--- config.mk ---
export PLATFORM = asap7
export DESIGN_NAME = pipe_addsub
export DESIGN_NICKNAME = d
export VERILOG_FILES = /design/src/rtl/pipe_addsub.sv
export SDC_FILE = /design/constraint.sdc
export NUM_CORES = 1
export LEC_CHECK = 0
export ABC_CLOCK_PERIOD_IN_PS = 310
export BUFFER_PORTS_ARGS = -buffer_cell BUFx2_ASAP7_75t_R
export CORE_AREA = 1 1 21.8 22
export CORNER = BC
export DETAILED_ROUTE_END_ITERATION = 10
export DIE_AREA = 0 0 22.8 23
export HOLD_SLACK_MARGIN = 8.0
export PLACE_DENSITY_LB_ADDON = 0.12
export SLEW_MARGIN = 10
export SYNTH_ARGS = -nofsm -noshare
export SYNTH_HDL_FRONTEND = slang
export SYNTH_SLANG_ARGS = --single-unit
--- constraint.sdc ---
# times in ps, capacitances in fF
create_clock -name clk -period 310 [get_ports clk]
set_input_delay 31 -clock clk [delete_from_list [all_inputs] [get_ports clk]]
set_output_delay 31 -clock clk [all_outputs]
set_load 1 [all_outputs]
--- src/rtl/pipe_addsub.sv ---
// pipe_addsub: STAGES-deep chunked ripple-carry add/sub pipeline with saturation.
// Valid/ready on both sides; backpressure ripples combinationally to o_ready.
`default_nettype none

module pipe_addsub #(
  parameter int WIDTH  = 32,
  parameter int STAGES = 4
) (
  input  logic             clk,
  input  logic             rst,
  input  logic             i_valid,
  output logic             o_ready,
  input  logic [WIDTH-1:0] i_1,
  input  logic [WIDTH-1:0] i_2,
  input  logic [1:0]       i_op,
  output logic             o_valid,
  input  logic             i_ready,
  output logic [WIDTH-1:0] o,
  output logic             zero_flag,
  output logic             overflow_flag,
  output logic             carry_flag
);

  localparam int CH = WIDTH / STAGES;

  logic [STAGES-1:0] valid_q;
  logic [STAGES-1:0] w_adv;
  logic [STAGES-1:0] w_vin;

  // Stage k may advance iff any stage from k to the output is empty, or the sink takes the result.
  generate
    for (genvar k = 0; k < STAGES; k++) begin : g_hs
      assign w_adv[k] = i_ready | ~(&valid_q[STAGES-1:k]);
      if (k == 0) begin : g_vin0
        assign w_vin[k] = i_valid;
      end else begin : g_vinn
        assign w_vin[k] = valid_q[k-1];
      end
    end
  endgenerate

  always_ff @(posedge clk or posedge rst) begin
    if (rst) begin
      valid_q <= '0;
    end else begin
      valid_q <= (valid_q & ~w_adv) | (w_vin & w_adv);
    end
  end

  assign o_ready = w_adv[0];
  assign o_valid = valid_q[STAGES-1];

  // Intermediate stages: add one chunk, keep only the operand chunks still to be consumed.
  generate
    for (genvar k = 0; k < STAGES - 1; k++) begin : g_stage
      localparam int RW = WIDTH - (k + 1) * CH;
      localparam int SW = (k + 1) * CH;

      logic [RW+CH-1:0] w_a;
      logic [RW+CH-1:0] w_b;
      logic             w_cin;
      logic             w_sat;
      logic [CH-1:0]    w_sum;
      logic             w_c;
      logic [SW-1:0]    w_s;

      logic [RW-1:0]    a_q;
      logic [RW-1:0]    b_q;
      logic [SW-1:0]    s_q;
      logic             c_q;
      logic             sat_q;

      if (k == 0) begin : g_first
        assign w_a   = i_1;
        assign w_b   = i_2 ^ {WIDTH{i_op[0]}};
        assign w_cin = i_op[0];
        assign w_sat = i_op[1];
        assign w_s   = w_sum;
      end else begin : g_next
        assign w_a   = g_stage[k-1].a_q;
        assign w_b   = g_stage[k-1].b_q;
        assign w_cin = g_stage[k-1].c_q;
        assign w_sat = g_stage[k-1].sat_q;
        assign w_s   = {w_sum, g_stage[k-1].s_q};
      end

      assign {w_c, w_sum} = {1'b0, w_a[CH-1:0]} + {1'b0, w_b[CH-1:0]} + {{CH{1'b0}}, w_cin};

      always_ff @(posedge clk) begin
        if (w_adv[k] && w_vin[k]) begin
          a_q   <= w_a[RW+CH-1:CH];
          b_q   <= w_b[RW+CH-1:CH];
          s_q   <= w_s;
          c_q   <= w_c;
          sat_q <= w_sat;
        end
      end
    end
  endgenerate

  logic [CH-1:0]    w_la;
  logic [CH-1:0]    w_lb;
  logic [CH-1:0]    w_top;
  logic             w_lcin;
  logic             w_lsat;
  logic             w_carry;
  logic             w_ovf;
  logic [WIDTH-1:0] w_raw;
  logic [WIDTH-1:0] w_res;

  generate
    if (STAGES == 1) begin : g_single
      assign w_la   = i_1;
      assign w_lb   = i_2 ^ {WIDTH{i_op[0]}};
      assign w_lcin = i_op[0];
      assign w_lsat = i_op[1];
      assign w_raw  = w_top;
    end else begin : g_multi
      assign w_la   = g_stage[STAGES-2].a_q;
      assign w_lb   = g_stage[STAGES-2].b_q;
      assign w_lcin = g_stage[STAGES-2].c_q;
      assign w_lsat = g_stage[STAGES-2].sat_q;
      assign w_raw  = {w_top, g_stage[STAGES-2].s_q};
    end
  endgenerate

  assign {w_carry, w_top} = {1'b0, w_la} + {1'b0, w_lb} + {{CH{1'b0}}, w_lcin};

  // w_la/w_lb hold the top chunk, so bit CH-1 is the operand sign.
  assign w_ovf = (w_la[CH-1] == w_lb[CH-1]) && (w_raw[WIDTH-1] != w_la[CH-1]);
  assign w_res = (w_lsat && w_ovf) ? {w_la[CH-1], {(WIDTH-1){~w_la[CH-1]}}} : w_raw;

  logic [WIDTH-1:0] o_q;
  logic             zero_q;
  logic             ovf_q;
  logic             carry_q;

  always_ff @(posedge clk or posedge rst) begin
    if (rst) begin
      o_q     <= '0;
      zero_q  <= 1'b0;
      ovf_q   <= 1'b0;
      carry_q <= 1'b0;
    end else if (w_adv[STAGES-1] && w_vin[STAGES-1]) begin
      o_q     <= w_res;
      zero_q  <= (w_res == '0);
      ovf_q   <= w_ovf;
      carry_q <= w_carry;
    end
  end

  assign o             = o_q;
  assign zero_flag     = zero_q;
  assign overflow_flag = ovf_q;
  assign carry_flag    = carry_q;

endmodule

`default_nettype wire

# ---- Word-level counts from Yosys, hierarchy flattened
# Index checks and enable logic that the tools add are counted.
dict set report totals {
  ff_bits 189
  input_bits 70
  output_inout_bits 37
  word_cells 55
}
dict set report classes {
  bitwise 14
  n_mux 1
  reduce_logical 10
  addsub 8
  eq_ne 2
}
# cell n
set op_table {}
lappend op_table {{$add 8x8->9} 4}
lappend op_table {{$add 9x1->9} 4}
lappend op_table {{$logic_not 32->1} 1}
lappend op_table {{$mux 32} 1}
lappend op_table {{$xor 32x32->32} 1}
lappend op_table {{$and 4x4->4} 2}
lappend op_table {{$logic_and 1x1->1} 6}
lappend op_table {{$not 1->1} 5}
lappend op_table {{$not 4->4} 1}
lappend op_table {{$or 1x1->1} 4}
lappend op_table {{$or 4x4->4} 1}
lappend op_table {{$reduce_and 4->1} 1}
lappend op_table {{$reduce_and 3->1} 1}
lappend op_table {{$reduce_and 2->1} 1}
lappend op_table {{$eq 1x1->1} 1}
lappend op_table {{$ne 1x1->1} 1}

# ---- Logic depth before layout (Yosys ltp)
# Gate-level depths: netlist of run 1.
dict set report depth {
  word_depth 7
  mapped_depth 16
  ltp_nobuf 15
}

# ---- Least setup slack after synthesis of run 1
# No wires, ideal clock.
dict set report synth_path {
  path_kind {input to register}
  startpoint {input port i_op[0]}
  endpoint {register g_stage[0].c_q}
  setup_time_ps 7.9
  required_ps 302.1
  path_stages 16
  t_arrival_ps 344.5
  n_path_buf 2
  path_slack_ps -42.4
  path_cell_list {BUFx2 -> BUFx2 -> XNOR2x2 -> FAx1 -> FAx1 -> INVx1 -> FAx1 -> INVx1 -> FAx1 -> INVx1 -> FAx1 -> INVx1 -> AND3x1 -> OR5x1 -> OA211x2 -> AO21x1}
}
dict set report synth_via {
  elab_chain_cells 3
}
# item line
set synth_lines {}
lappend synth_lines {{start, declared} 15} ;# input logic [1:0] i_op,
lappend synth_lines {{$xor 32x32->32} 75} ;# assign w_b = i_2 ^ {WIDTH{i_op[0]}};
lappend synth_lines {{$add 8x8->9} 87} ;# assign {w_c, w_sum} = {1'b0, w_a[CH-1:0]} + {1'b0, w_b[CH-1:0]} + {{CH{1'b0}}, w_cin};
lappend synth_lines {{$add 9x1->9 (*)} 87}
lappend synth_lines {{end signal, assigned} 94} ;# c_q <= w_c;
lappend synth_lines {{end, declared} 70} ;# logic c_q;
# Every way passes the cells marked *; elsewhere a longest branch is shown, timed or not.
# A chain may end at the register's enable or synchronous reset.

# ---- Worst setup path in the final report of run 1
dict set report layout_path {
  startpoint {register g_stage[1].b_q[0]}
  endpoint {register g_stage[2].c_q}
}
dict set report layout_via {
  elab_chain_cells 2
}
# item line
set layout_lines {}
lappend layout_lines {{start, declared} 68} ;# logic [RW-1:0] b_q;
lappend layout_lines {{start signal, assigned} 92} ;# b_q <= w_b[RW+CH-1:CH];
lappend layout_lines {{$add 8x8->9} 87}
lappend layout_lines {{$add 9x1->9} 87}
lappend layout_lines {{end signal, assigned} 94}
lappend layout_lines {{end, declared} 70}
# No other way between the ends.

==> results of run 1 <==
-- power by group through the flow --
stage	Clock (mW)	Sequential [mW]	Combinational [mW]
after floorplan	0	1.65	1.15
after detailed placement	0	1.70	1.33
after global routing	0.923	1.69	1.44
final	0.880	1.66	1.36
after global placement	0	1.70	1.33
after CTS	0.900	1.67	1.38
-- state kept, by name, indices dropped and copies added (netlist names) --
register and flops:
o 32, g_stage.sat_q 3, zero_flag 1, overflow_flag 1
carry_flag 1, g_stage.b_q 48, g_stage.a_q 48, valid_q 4
g_stage.s_q 48, g_stage.c_q 3
-- worst paths after layout --
path                                    start                  to  depth (start not counted)
min in group clk                      i_valid          valid_q[0]                          4
max reg2reg                 g_stage[1].b_q[0]      g_stage[2].c_q                         14
min reg2reg                g_stage[1].a_q[12]  g_stage[1].a_q[12]                          1
max                         g_stage[1].b_q[0]      g_stage[2].c_q                         14
min                                       rst                o[2]                          5
max in group asynchronous                 rst               o[20]                          5
-- layout by cell type (no fill, tap or decap), types with 7 or more instances in the layout --
master,n
AND2x2,41
AND3x1,43
AO21x1,38
AO21x2,21
AOI211x1,21
AOI21x1,82
BUFx10,16
BUFx2,244
BUFx3,20
BUFx6f,7
DFFASRHQNx1,39
DFFHQNx1,150
FAx1,18
INVx1,83
MAJx2,18
NAND2x1,54
NOR2x1,26
OA211x2,16
OA21x2,54
OR3x1,8
TIEHIx1,39
XNOR2x2,18
XOR2x2,39
-- timing repair --
| action | CTS | global route |
|---|---|---|
| endpoints found under the setup margin | 0 | 0 |
| hold buffers | 138 | 0 |
| gates resized for setup | 0 | 0 |
| hold endpoints to repair | 98 | 0 |
-- tightest hold or removal path: stages --
cell and delay [ps]:
BUFx2 10, BUFx2 12, BUFx2 12, INVx1 5
BUFx3 29
-- cells in the mapped netlist, types with 18 or more instances --
library cell  count
AOI211x1         21
NAND2x1          55
AO21x2           21
XOR2x2           39
NOR2x1           26
AND2x2           41
BUFx2            41
INVx1            83
FAx1             18
AOI21x1          82
MAJx2            18
AO21x1           38
AND3x1           43
DFFHQNx1        150
DFFASRHQNx1      39
XNOR2x2          18
OA21x2           54
-- area by class of cell --
type / instances / area, sq um / share of cell area
clock inverter: 5 / 0.408 / 0.00263
clock buffer: 25 / 5.70 / 0.0367
sequential: 189 / 58.5 / 0.377
tie: 39 / 1.71 / 0.0110
inverter: 85 / 3.75 / 0.0241
tap: 154 / 4.49 / 0.0289
timing repair buffer: 271 / 20.6 / 0.132
multi-input combinational: 527 / 60.1 / 0.387
-- kinds of logic after synthesis --
kind of cell / share of synthesized area
compound gates: 0.215
other cells: 0.000342
buf+inv: 0.0721
xor+xnor: 0.0729
simple gates: 0.133
flops: 0.458
fa+ha+maj: 0.0484
-- layer usage --
| metal | share of wire | global-route usage |
|---|---|---|
| M5 | 0.027 | 0.0179 |
| M4 | 0.039 | 0.0169 |
| M2 | 0.50 | 0.152 |
| M3 | 0.43 | 0.101 |
| M6 | 0 | 0 |
| M7 | 0 | 0 |
==> reports/results.txt, run 1 <==
Post-Syn Instances: 861
TritonCTS Sinks: 189
Hold Slack: 11.4 ps
Grt ovf: 0
Outcome: complete, no violations
Slew Limit Headroom: 0.640
RSZ-0062 raised after global routing: no
Vias in the first global route: 7626
Final instance area: 155 sq um
Synth unique cells: 41
Dpl cells: 1127
Routed Antenna Nets: 0
Combinational share of power: 0.348
Overall power: 3.90 mW
Row cnt: 77
Final WL: 2.42 mm
Share of cells above drive strength 1: 0.456
Startpoint Class: flop
Maximum vdd drop: 5.82 mV
Sequential power share: 0.426
Leakage: 90.8 nW
Hold crit path type: in2async
Synthesized cell area: 128 sq um
Iter 0 DRT Violations: 169
Internal power: 2.69 mW
Crit-path cells: INVx1 -> FAx1 -> INVx1 -> FAx1 -> INVx1 -> FAx1 -> INVx1 -> FAx1 -> MAJx2 -> MAJx2 -> MAJx2 -> AO21x1 -> OA211x2 -> AOI21x1
Num CTS Buffers: 17
GRT Overall Usage: 0.0581
Fmax: 3.44 GHz
PD cells: 25100 nW/um^2
Ys flop type: DFFHQNx1
Die area: 524 sq um
Asr flop ratio synth: 0.206
Vias: 7768
Final WS setup: 18.9 ps
Largest net degree at the start of global routing: 40
Initial Utilization: 0.296
TritonCTS clock tree: done
Nets: 1218
R2r setup slk: 19 ps
Clk buf depth: 2
Drt first pass iters: 4
Dominant cells by area after synthesis: DFFHQNx1, DFFASRHQNx1, AOI21x1
Area growth from synthesis to layout: 21.5%
WL/cell: 1.87 um
Core area: 431 sq um
Placement-stage worst setup slack: -28.4 ps
CP max FO: 2
Slew Viols, Final: 0
CP required: 363 ps
# IOs: 107
Die Ht: 23 um
Post-synth top area share: 0.342
Tmin final: 291 ps
DRT M2 WL: 1.22 mm
HPWL Detailed: 1.83 mm
Max_cap viols: 0
Post-CTS setup buffers: 0
DRC: 0
Utilization after layout: 0.360
Routed wl M4: 95 um
Final setup fails: 0
Final cycle utilization of the critical path: 0.939
Crit. End Element: flop
Drt via density: 6.00
Clock latency on the worst-skew pair: 65 ps
Family with the most delay on the worst path: adder cells
Buffers on Ports: 106
Syn. warnings: 1
CP Class: reg2reg
Final hold violation count: 0
M3 Wirelength: 1.04 mm
Die Wd: 22.8 um
Largest stage delay, worst path: 35 ps
Setup TNS: 0 ps
Switching Fraction: 0.310
# diodes: 0
Post-DP Area: 139 sq um
Final cell count without fillers: 1295
First-pass GRT wire length: 3.93 mm
Clock power frac: 0.226
Fillers: 2107
H-tree depth: 4
Worst-margin pin slew: 115 ps
CP bufs+invs: 4
Slowest stage cell, crit path: DFFHQNx1
Clk root buf: BUFx4
Clk slew on worst S/H paths: 14 ps
Critical path arrival: 345 ps
Seq/Total Area, Yosys: 0.458
Yosys reg bits: 189
Area leader, netlist: DFFHQNx1
Setup Skew: 4.60 ps
GPL Wtd Cong: 0.513
Avg Synthesized Cell Area: 0.148 sq um
Switching power: 1.21 mW
Note: power is estimated with default switching activity, not from simulation.
==> run 2, diff against run 1 <==
- RECOVER_POWER: unset -> 50
- REMOVE_ABC_BUFFERS: unset -> 1
==> reports/results.txt, run 2 (synthesis gave the netlist of run 1 again) <==
Outcome: complete, no violations (unchanged)
HPWL Detailed: 1.85 mm (was 1.83 mm)
Final hold violation count: 0 (unchanged)
CP max FO: 2 (unchanged)
WL/cell: 1.90 um (was 1.87 um)
Max_cap viols: 0 (unchanged)
Initial Utilization: 0.296 (unchanged)
Family with the most delay on the worst path: adder cells (unchanged)
CP bufs+invs: 4 (unchanged)
CP required: 361 ps (was 363 ps)
GPL Wtd Cong: 0.529 (was 0.513)
Num CTS Buffers: 17 (unchanged)
Slowest stage cell, crit path: DFFHQNx1 (unchanged)
Final instance area: 155 sq um (about the same)
Leakage: 90.1 nW (was 90.8 nW)
# diodes: 0 (unchanged)
Crit-path cells: INVx1 -> FAx1 -> INVx1 -> FAx1 -> INVx1 -> FAx1 -> INVx1 -> FAx1 -> MAJx2 -> MAJx2 -> MAJx2 -> AO21x1 -> OA211x2 -> AOI21x1 (unchanged)
Tmin final: 293 ps (was 291 ps)
Final cell count without fillers: 1302 (was 1295)
Final cycle utilization of the critical path: 0.946 (was 0.939)
Die Ht: 23 um (unchanged)
Most common cell after layout, fill and taps aside: BUFx2 (unchanged)
TritonCTS Sinks: 189 (unchanged)
TritonCTS clock tree: done (unchanged)
M3 Wirelength: 1.13 mm (was 1.04 mm)
Nets: 1223 (was 1218)
Clk root buf: BUFx4 (unchanged)
Slew Viols, Final: 0 (unchanged)
Clock latency on the worst-skew pair: 66 ps (was 65 ps)
Largest net degree at the start of global routing: 40 (unchanged)
DRC: 0 (unchanged)
Worst-margin pin slew: 147 ps (was 115 ps)
Post-DP Area: 139 sq um (about the same)
Final setup fails: 0 (unchanged)
Vias: 7898 (was 7768)
Fmax: 3.41 GHz (was 3.44 GHz)
Slew Limit Headroom: 0.540 (was 0.640)
DRT M2 WL: 1.16 mm (was 1.22 mm)
CP Class: reg2reg (unchanged)
Critical path arrival: 345 ps (about the same)
Most frequent cells in the layout: BUFx2, DFFHQNx1, INVx1, AOI21x1 (unchanged)
Clk slew on worst S/H paths: 15 ps (was 14 ps)
Startpoint Class: flop (unchanged)
GRT Overall Usage: 0.0591 (was 0.0581)
Drt first pass iters: 4 (unchanged)
Vias in the first global route: 7769 (was 7626)
Routed Antenna Nets: 0 (unchanged)
Largest stage delay, worst path: 35 ps (about the same)
# IOs: 107 (unchanged)
RSZ-0062 raised after global routing: no (unchanged)
Setup Skew: 4.48 ps (was 4.60 ps)
Final WL: 2.47 mm (was 2.42 mm)
Grt ovf: 0 (unchanged)
Die Wd: 22.8 um (unchanged)
Cts repair resizes: 0 (unchanged)
Die area: 524 sq um (unchanged)
Buffers on Ports: 106 (unchanged)
Area growth from synthesis to layout: 21.3% (was 21.5%)
Core area: 431 sq um (unchanged)
Clk buf depth: 2 (unchanged)
Share of cells above drive strength 1: 0.459 (was 0.456)
PD cells: 24500 nW/um^2 (was 25100 nW/um^2)
Routed wl M4: 97 um (was 95 um)
Overall power: 3.79 mW (was 3.90 mW)
Row cnt: 77 (unchanged)
Maximum vdd drop: 5.11 mV (was 5.82 mV)
First-pass GRT wire length: 3.96 mm (was 3.93 mm)
Post-CTS setup buffers: 0 (unchanged)
H-tree depth: 4 (unchanged)
Fillers: 2126 (was 2107)
Largest regs: g_stage.a_q: 48 flops, g_stage.b_q: 48 flops, g_stage.s_q: 48 flops (unchanged)
Dpl cells: 1130 (was 1127)
Crit. End Element: flop (unchanged)
Drt via density: 6.07 (was 6.00)
Iter 0 DRT Violations: 121 (was 169)
Hold crit path type: in2reg (was in2async)
run 2: changes by cell type in the layout (fill, tap and decap cells not counted), moves of 2 or more:
cell          before  now
BUFx2            244  254
BUFx24             4    0
BUFx3             20   16
BUFx12             1    3
CKINVDCx5p33       0    2
BUFx4f             3    1
run 2: final timing paths:
path / depth (start not counted) / slack, ps / to / from
worst max-delay path: 14 / 17 / g_stage[2].c_q / g_stage[1].b_q[0]
worst min-delay path: 5 / 13 / g_stage[0].a_q[16] / i_1[24]
worst max register to register: 14 / 17 / g_stage[2].c_q / g_stage[1].b_q[0]
worst min register to register: 1 / 36 / g_stage[1].s_q[5] / g_stage[1].s_q[5]
max in group asynchronous: 5 / 245 / o[19] / rst
min in group asynchronous: 5 / 24 / o[11] / rst
run 2: area by class of cell:
cell class	instances	area [sq um]	area share
multi-input combinational	527	60.1	0.387
tie	39	1.71	0.0110
inverter	85	3.75	0.0242
clock buffer	22	4.26	0.0275
tap	154	4.49	0.0290
timing repair buffer	276	20.9	0.135
sequential	189	58.5	0.378
clock inverter	10	1.36	0.00875
run 2: repair_timing:
| item | 4_1_cts | 5_1_grt |
|---|---|---|
| hold buffers | 139 | 1 |
| endpoints found under the hold margin | 98 | 1 |
| endpoints found under the setup margin | 0 | 0 |
run 2: power by group:
group          internal [mW]  total [mW]  switching (mW)
combinational          0.752        1.36           0.603
clock                  0.404       0.768           0.364
sequential              1.41        1.67           0.258
total                   2.57        3.79            1.22
run 2: per-layer routing:
layer  track usage  vias to the layer above  share of wire
M7               0                        -              0
M6               0                        0              0
M5          0.0208                        0          0.034
M4          0.0169                       85          0.039
M3           0.110                      203           0.46
M2           0.143                     4305           0.47
M1               -                     3305              -
run 2: tightest hold or removal path, delay by kind of cell:
kind                   cells  cell delay (ps)
buffers and inverters      4               46
AOI/OAI and AO/OA          1               13
run 2: per-stage QoR:
| step | setup WS [ps] | setup TNS (ps) | util | hold WS [ps] |
|---|---|---|---|---|
| after floorplan | -88.4 | -3366 | - | 26.7 |
| after global placement | -21.7 | -32.5 | 0.323 | 35.8 |
| after detailed placement | -23.2 | -33.2 | 0.323 | 36.0 |
| after CTS | 14.7 | 0 | 0.360 | 8.64 |
| after global routing | 2.79 | 0 | 0.360 | 8.85 |
| final | 16.8 | 0 | 0.360 | 13.2 |
==> run 3, diff against run 2 <==
- CELL_PAD_IN_SITES_DETAIL_PLACEMENT: unset -> 0
- CELL_PAD_IN_SITES_GLOBAL_PLACEMENT: unset -> 1
==> reports/results.txt, run 3 (synthesis gave the netlist of run 1 again) <==
Final WL: 2.46 mm (was 2.47 mm)
Clk root buf: BUFx4 (unchanged)
Clock latency on the worst-skew pair: 65 ps (was 66 ps)
Die Ht: 23 um (unchanged)
DRC: 0 (unchanged)
Num CTS Buffers: 17 (unchanged)
Register Area: 58.5 sq um (unchanged)
Setup TNS: 0 ps (unchanged)
Most frequent cells in the layout: BUFx2, DFFHQNx1, INVx1, AOI21x1, NAND2x1 (was BUFx2, DFFHQNx1, INVx1, AOI21x1)
Tmin final: 294 ps (was 293 ps)
Initial Utilization: 0.296 (unchanged)
Area growth from synthesis to layout: 21.7% (was 21.3%)
Slew Limit Headroom: 0.578 (was 0.540)
Final cycle utilization of the critical path: 0.947 (was 0.946)
RSZ-0062 raised after global routing: no (unchanged)
Worst R2R End: g_stage[2].c_q (unchanged)
Overall power: 3.92 mW (was 3.79 mW)
GPL Wtd Cong: 0.526 (was 0.529)
WL/cell: 1.89 um (was 1.90 um)
Outcome: complete, no violations (unchanged)
Routed Antenna Nets: 0 (unchanged)
Min-Delay Startpoint: i_2[0] (was i_1[24])
TritonCTS Sinks: 189 (unchanged)
TritonCTS clock tree: done (unchanged)
Cts repair resizes: 0 (unchanged)
PD cells: 25200 nW/um^2 (was 24500 nW/um^2)
Buffers on Ports: 106 (unchanged)
Iter 0 DRT Violations: 163 (was 121)
Leakage: 90.9 nW (was 90.1 nW)
Die area: 524 sq um (unchanged)
Drt first pass iters: 3 (was 4)
Final hold violation count: 0 (unchanged)
Drt via density: 5.98 (was 6.07)
Number of cells on the worst hold path: 4 (was 5)
Hold crit path type: in2reg (unchanged)
First-pass GRT wire length: 4.00 mm (was 3.96 mm)
Vias: 7786 (was 7898)
# IOs: 107 (unchanged)
Row cnt: 77 (unchanged)
Die Wd: 22.8 um (unchanged)
Fmax: 3.41 GHz (about the same)
Vias in the first global route: 7674 (was 7769)
Final setup fails: 0 (unchanged)
Nets: 1223 (unchanged)
Clk buf depth: 2 (unchanged)
CP max FO: 2 (unchanged)
Worst R2R Start: g_stage[1].b_q[0] (unchanged)
Share of cells above drive strength 1: 0.458 (was 0.459)
Utilization after layout: 0.361 (was 0.360)
Maximum vdd drop: 8.66 mV (was 5.11 mV)
Routed wl M4: 87 um (was 97 um)
GRT Overall Usage: 0.0592 (was 0.0591)
Worst-margin pin slew: 135 ps (was 147 ps)
Setup Skew: 4.27 ps (was 4.48 ps)
Critical path arrival: 344 ps (was 345 ps)
# diodes: 0 (unchanged)
DRT M2 WL: 1.19 mm (was 1.16 mm)
R2R cell count: 14 (unchanged)
CP required: 361 ps (about the same)
HPWL Detailed: 1.85 mm (about the same)
Grt ovf: 0 (unchanged)
R2r setup slk: 16 ps (was 17 ps)
Core area: 431 sq um (unchanged)
Most common cell after layout, fill and taps aside: BUFx2 (unchanged)
Clk slew on worst S/H paths: 14 ps (was 15 ps)
Largest regs: g_stage.a_q: 48 flops, g_stage.b_q: 48 flops, g_stage.s_q: 48 flops (unchanged)
Startpoint Class: flop (unchanged)
M3 Wirelength: 1.10 mm (was 1.13 mm)
H-tree depth: 4 (unchanged)
Fillers: 2153 (was 2126)
Max_cap viols: 0 (unchanged)
Crit. End Element: flop (unchanged)
Multi-input gate area: 60.0 sq um (was 60.1 sq um)
CP Class: reg2reg (unchanged)
Hold Slack: 12.4 ps (was 13.2 ps)
Slew Viols, Final: 0 (unchanged)
Hold EP: g_stage[0].s_q[1] (was g_stage[0].a_q[16])
Largest net degree at the start of global routing: 40 (unchanged)
run 3: cell count changes in the layout (fill, tap and decap cells not counted):
| cell | delta |
|---|---|
| BUFx24 | +4 |
| INVx4 | -1 |
| NAND2x2 | -1 |
| INVx6 | +1 |
| BUFx6f | -1 |
| BUFx2 | +2 |
| CKINVDCx5p33 | -2 |
| NAND2x1 | +1 |
| BUFx12 | -2 |
| BUFx4f | -1 |
run 3: layer usage:
layer | vias up | GRT usage | part of all wire
M1 | 3305 | - | -
M5 | 0 | 0.0192 | 0.031
M4 | 67 | 0.0168 | 0.035
M2 | 4234 | 0.147 | 0.49
M7 | - | 0 | 0
M6 | 0 | 0 | 0
M3 | 180 | 0.108 | 0.45
run 3: worst max path at each step:
stage                            from                  to  slack (ps)
floorplan                  valid_q[3]   g_stage[0].b_q[0]         -88
global placement              i_op[0]      g_stage[0].c_q         -28
detailed placement            i_op[0]      g_stage[0].c_q         -32
CTS                 g_stage[1].b_q[0]      g_stage[2].c_q          16
global route        g_stage[0].b_q[0]  g_stage[1].s_q[15]           4
finish              g_stage[1].b_q[0]      g_stage[2].c_q          16
run 3: repair_timing:
item                      4_1_cts  5_1_grt
hold endpoints to repair       97        6
setup buffers                   0        0
hold buffers                  135        6
run 3: layout make-up:
cell class / count / share of cell area
flip-flops and latches: 189 / 0.376
multi-input cells: 527 / 0.386
inverters: 85 / 0.0241
well taps: 154 / 0.0289
clock buffers: 24 / 0.0353
repair buffers: 276 / 0.134
tie cells: 39 / 0.0110
clock inverters: 8 / 0.00478
run 3: metrics by stage:
stage | worst slack, ps | cell area (sq um) | instances
final | 16.4 | 155 | 1302
after global routing | 3.76 | 155 | 1302
after CTS | 16.4 | 155 | 1296
after detailed placement | -31.5 | 139 | 1129
after global placement | -28.2 | 139 | 1129
after floorplan | -88.4 | 124 | 840
run 3: power by group:
part	switching [mW]	total [mW]	internal, mW
combinational	0.614	1.37	0.756
sequential	0.251	1.66	1.41
clock	0.366	0.889	0.523
total	1.23	3.92	2.69
run 3: worst max-delay path: stages, from the launching register on:
cell and delay, ps:
DFFHQNx1 35, INVx1 14, FAx1 17, INVx1 12, FAx1 14, INVx1 13
FAx1 19, INVx1 14, FAx1 21, MAJx2 25, MAJx2 22, MAJx2 20
AO21x1 15, OA211x2 28, AOI21x1 9
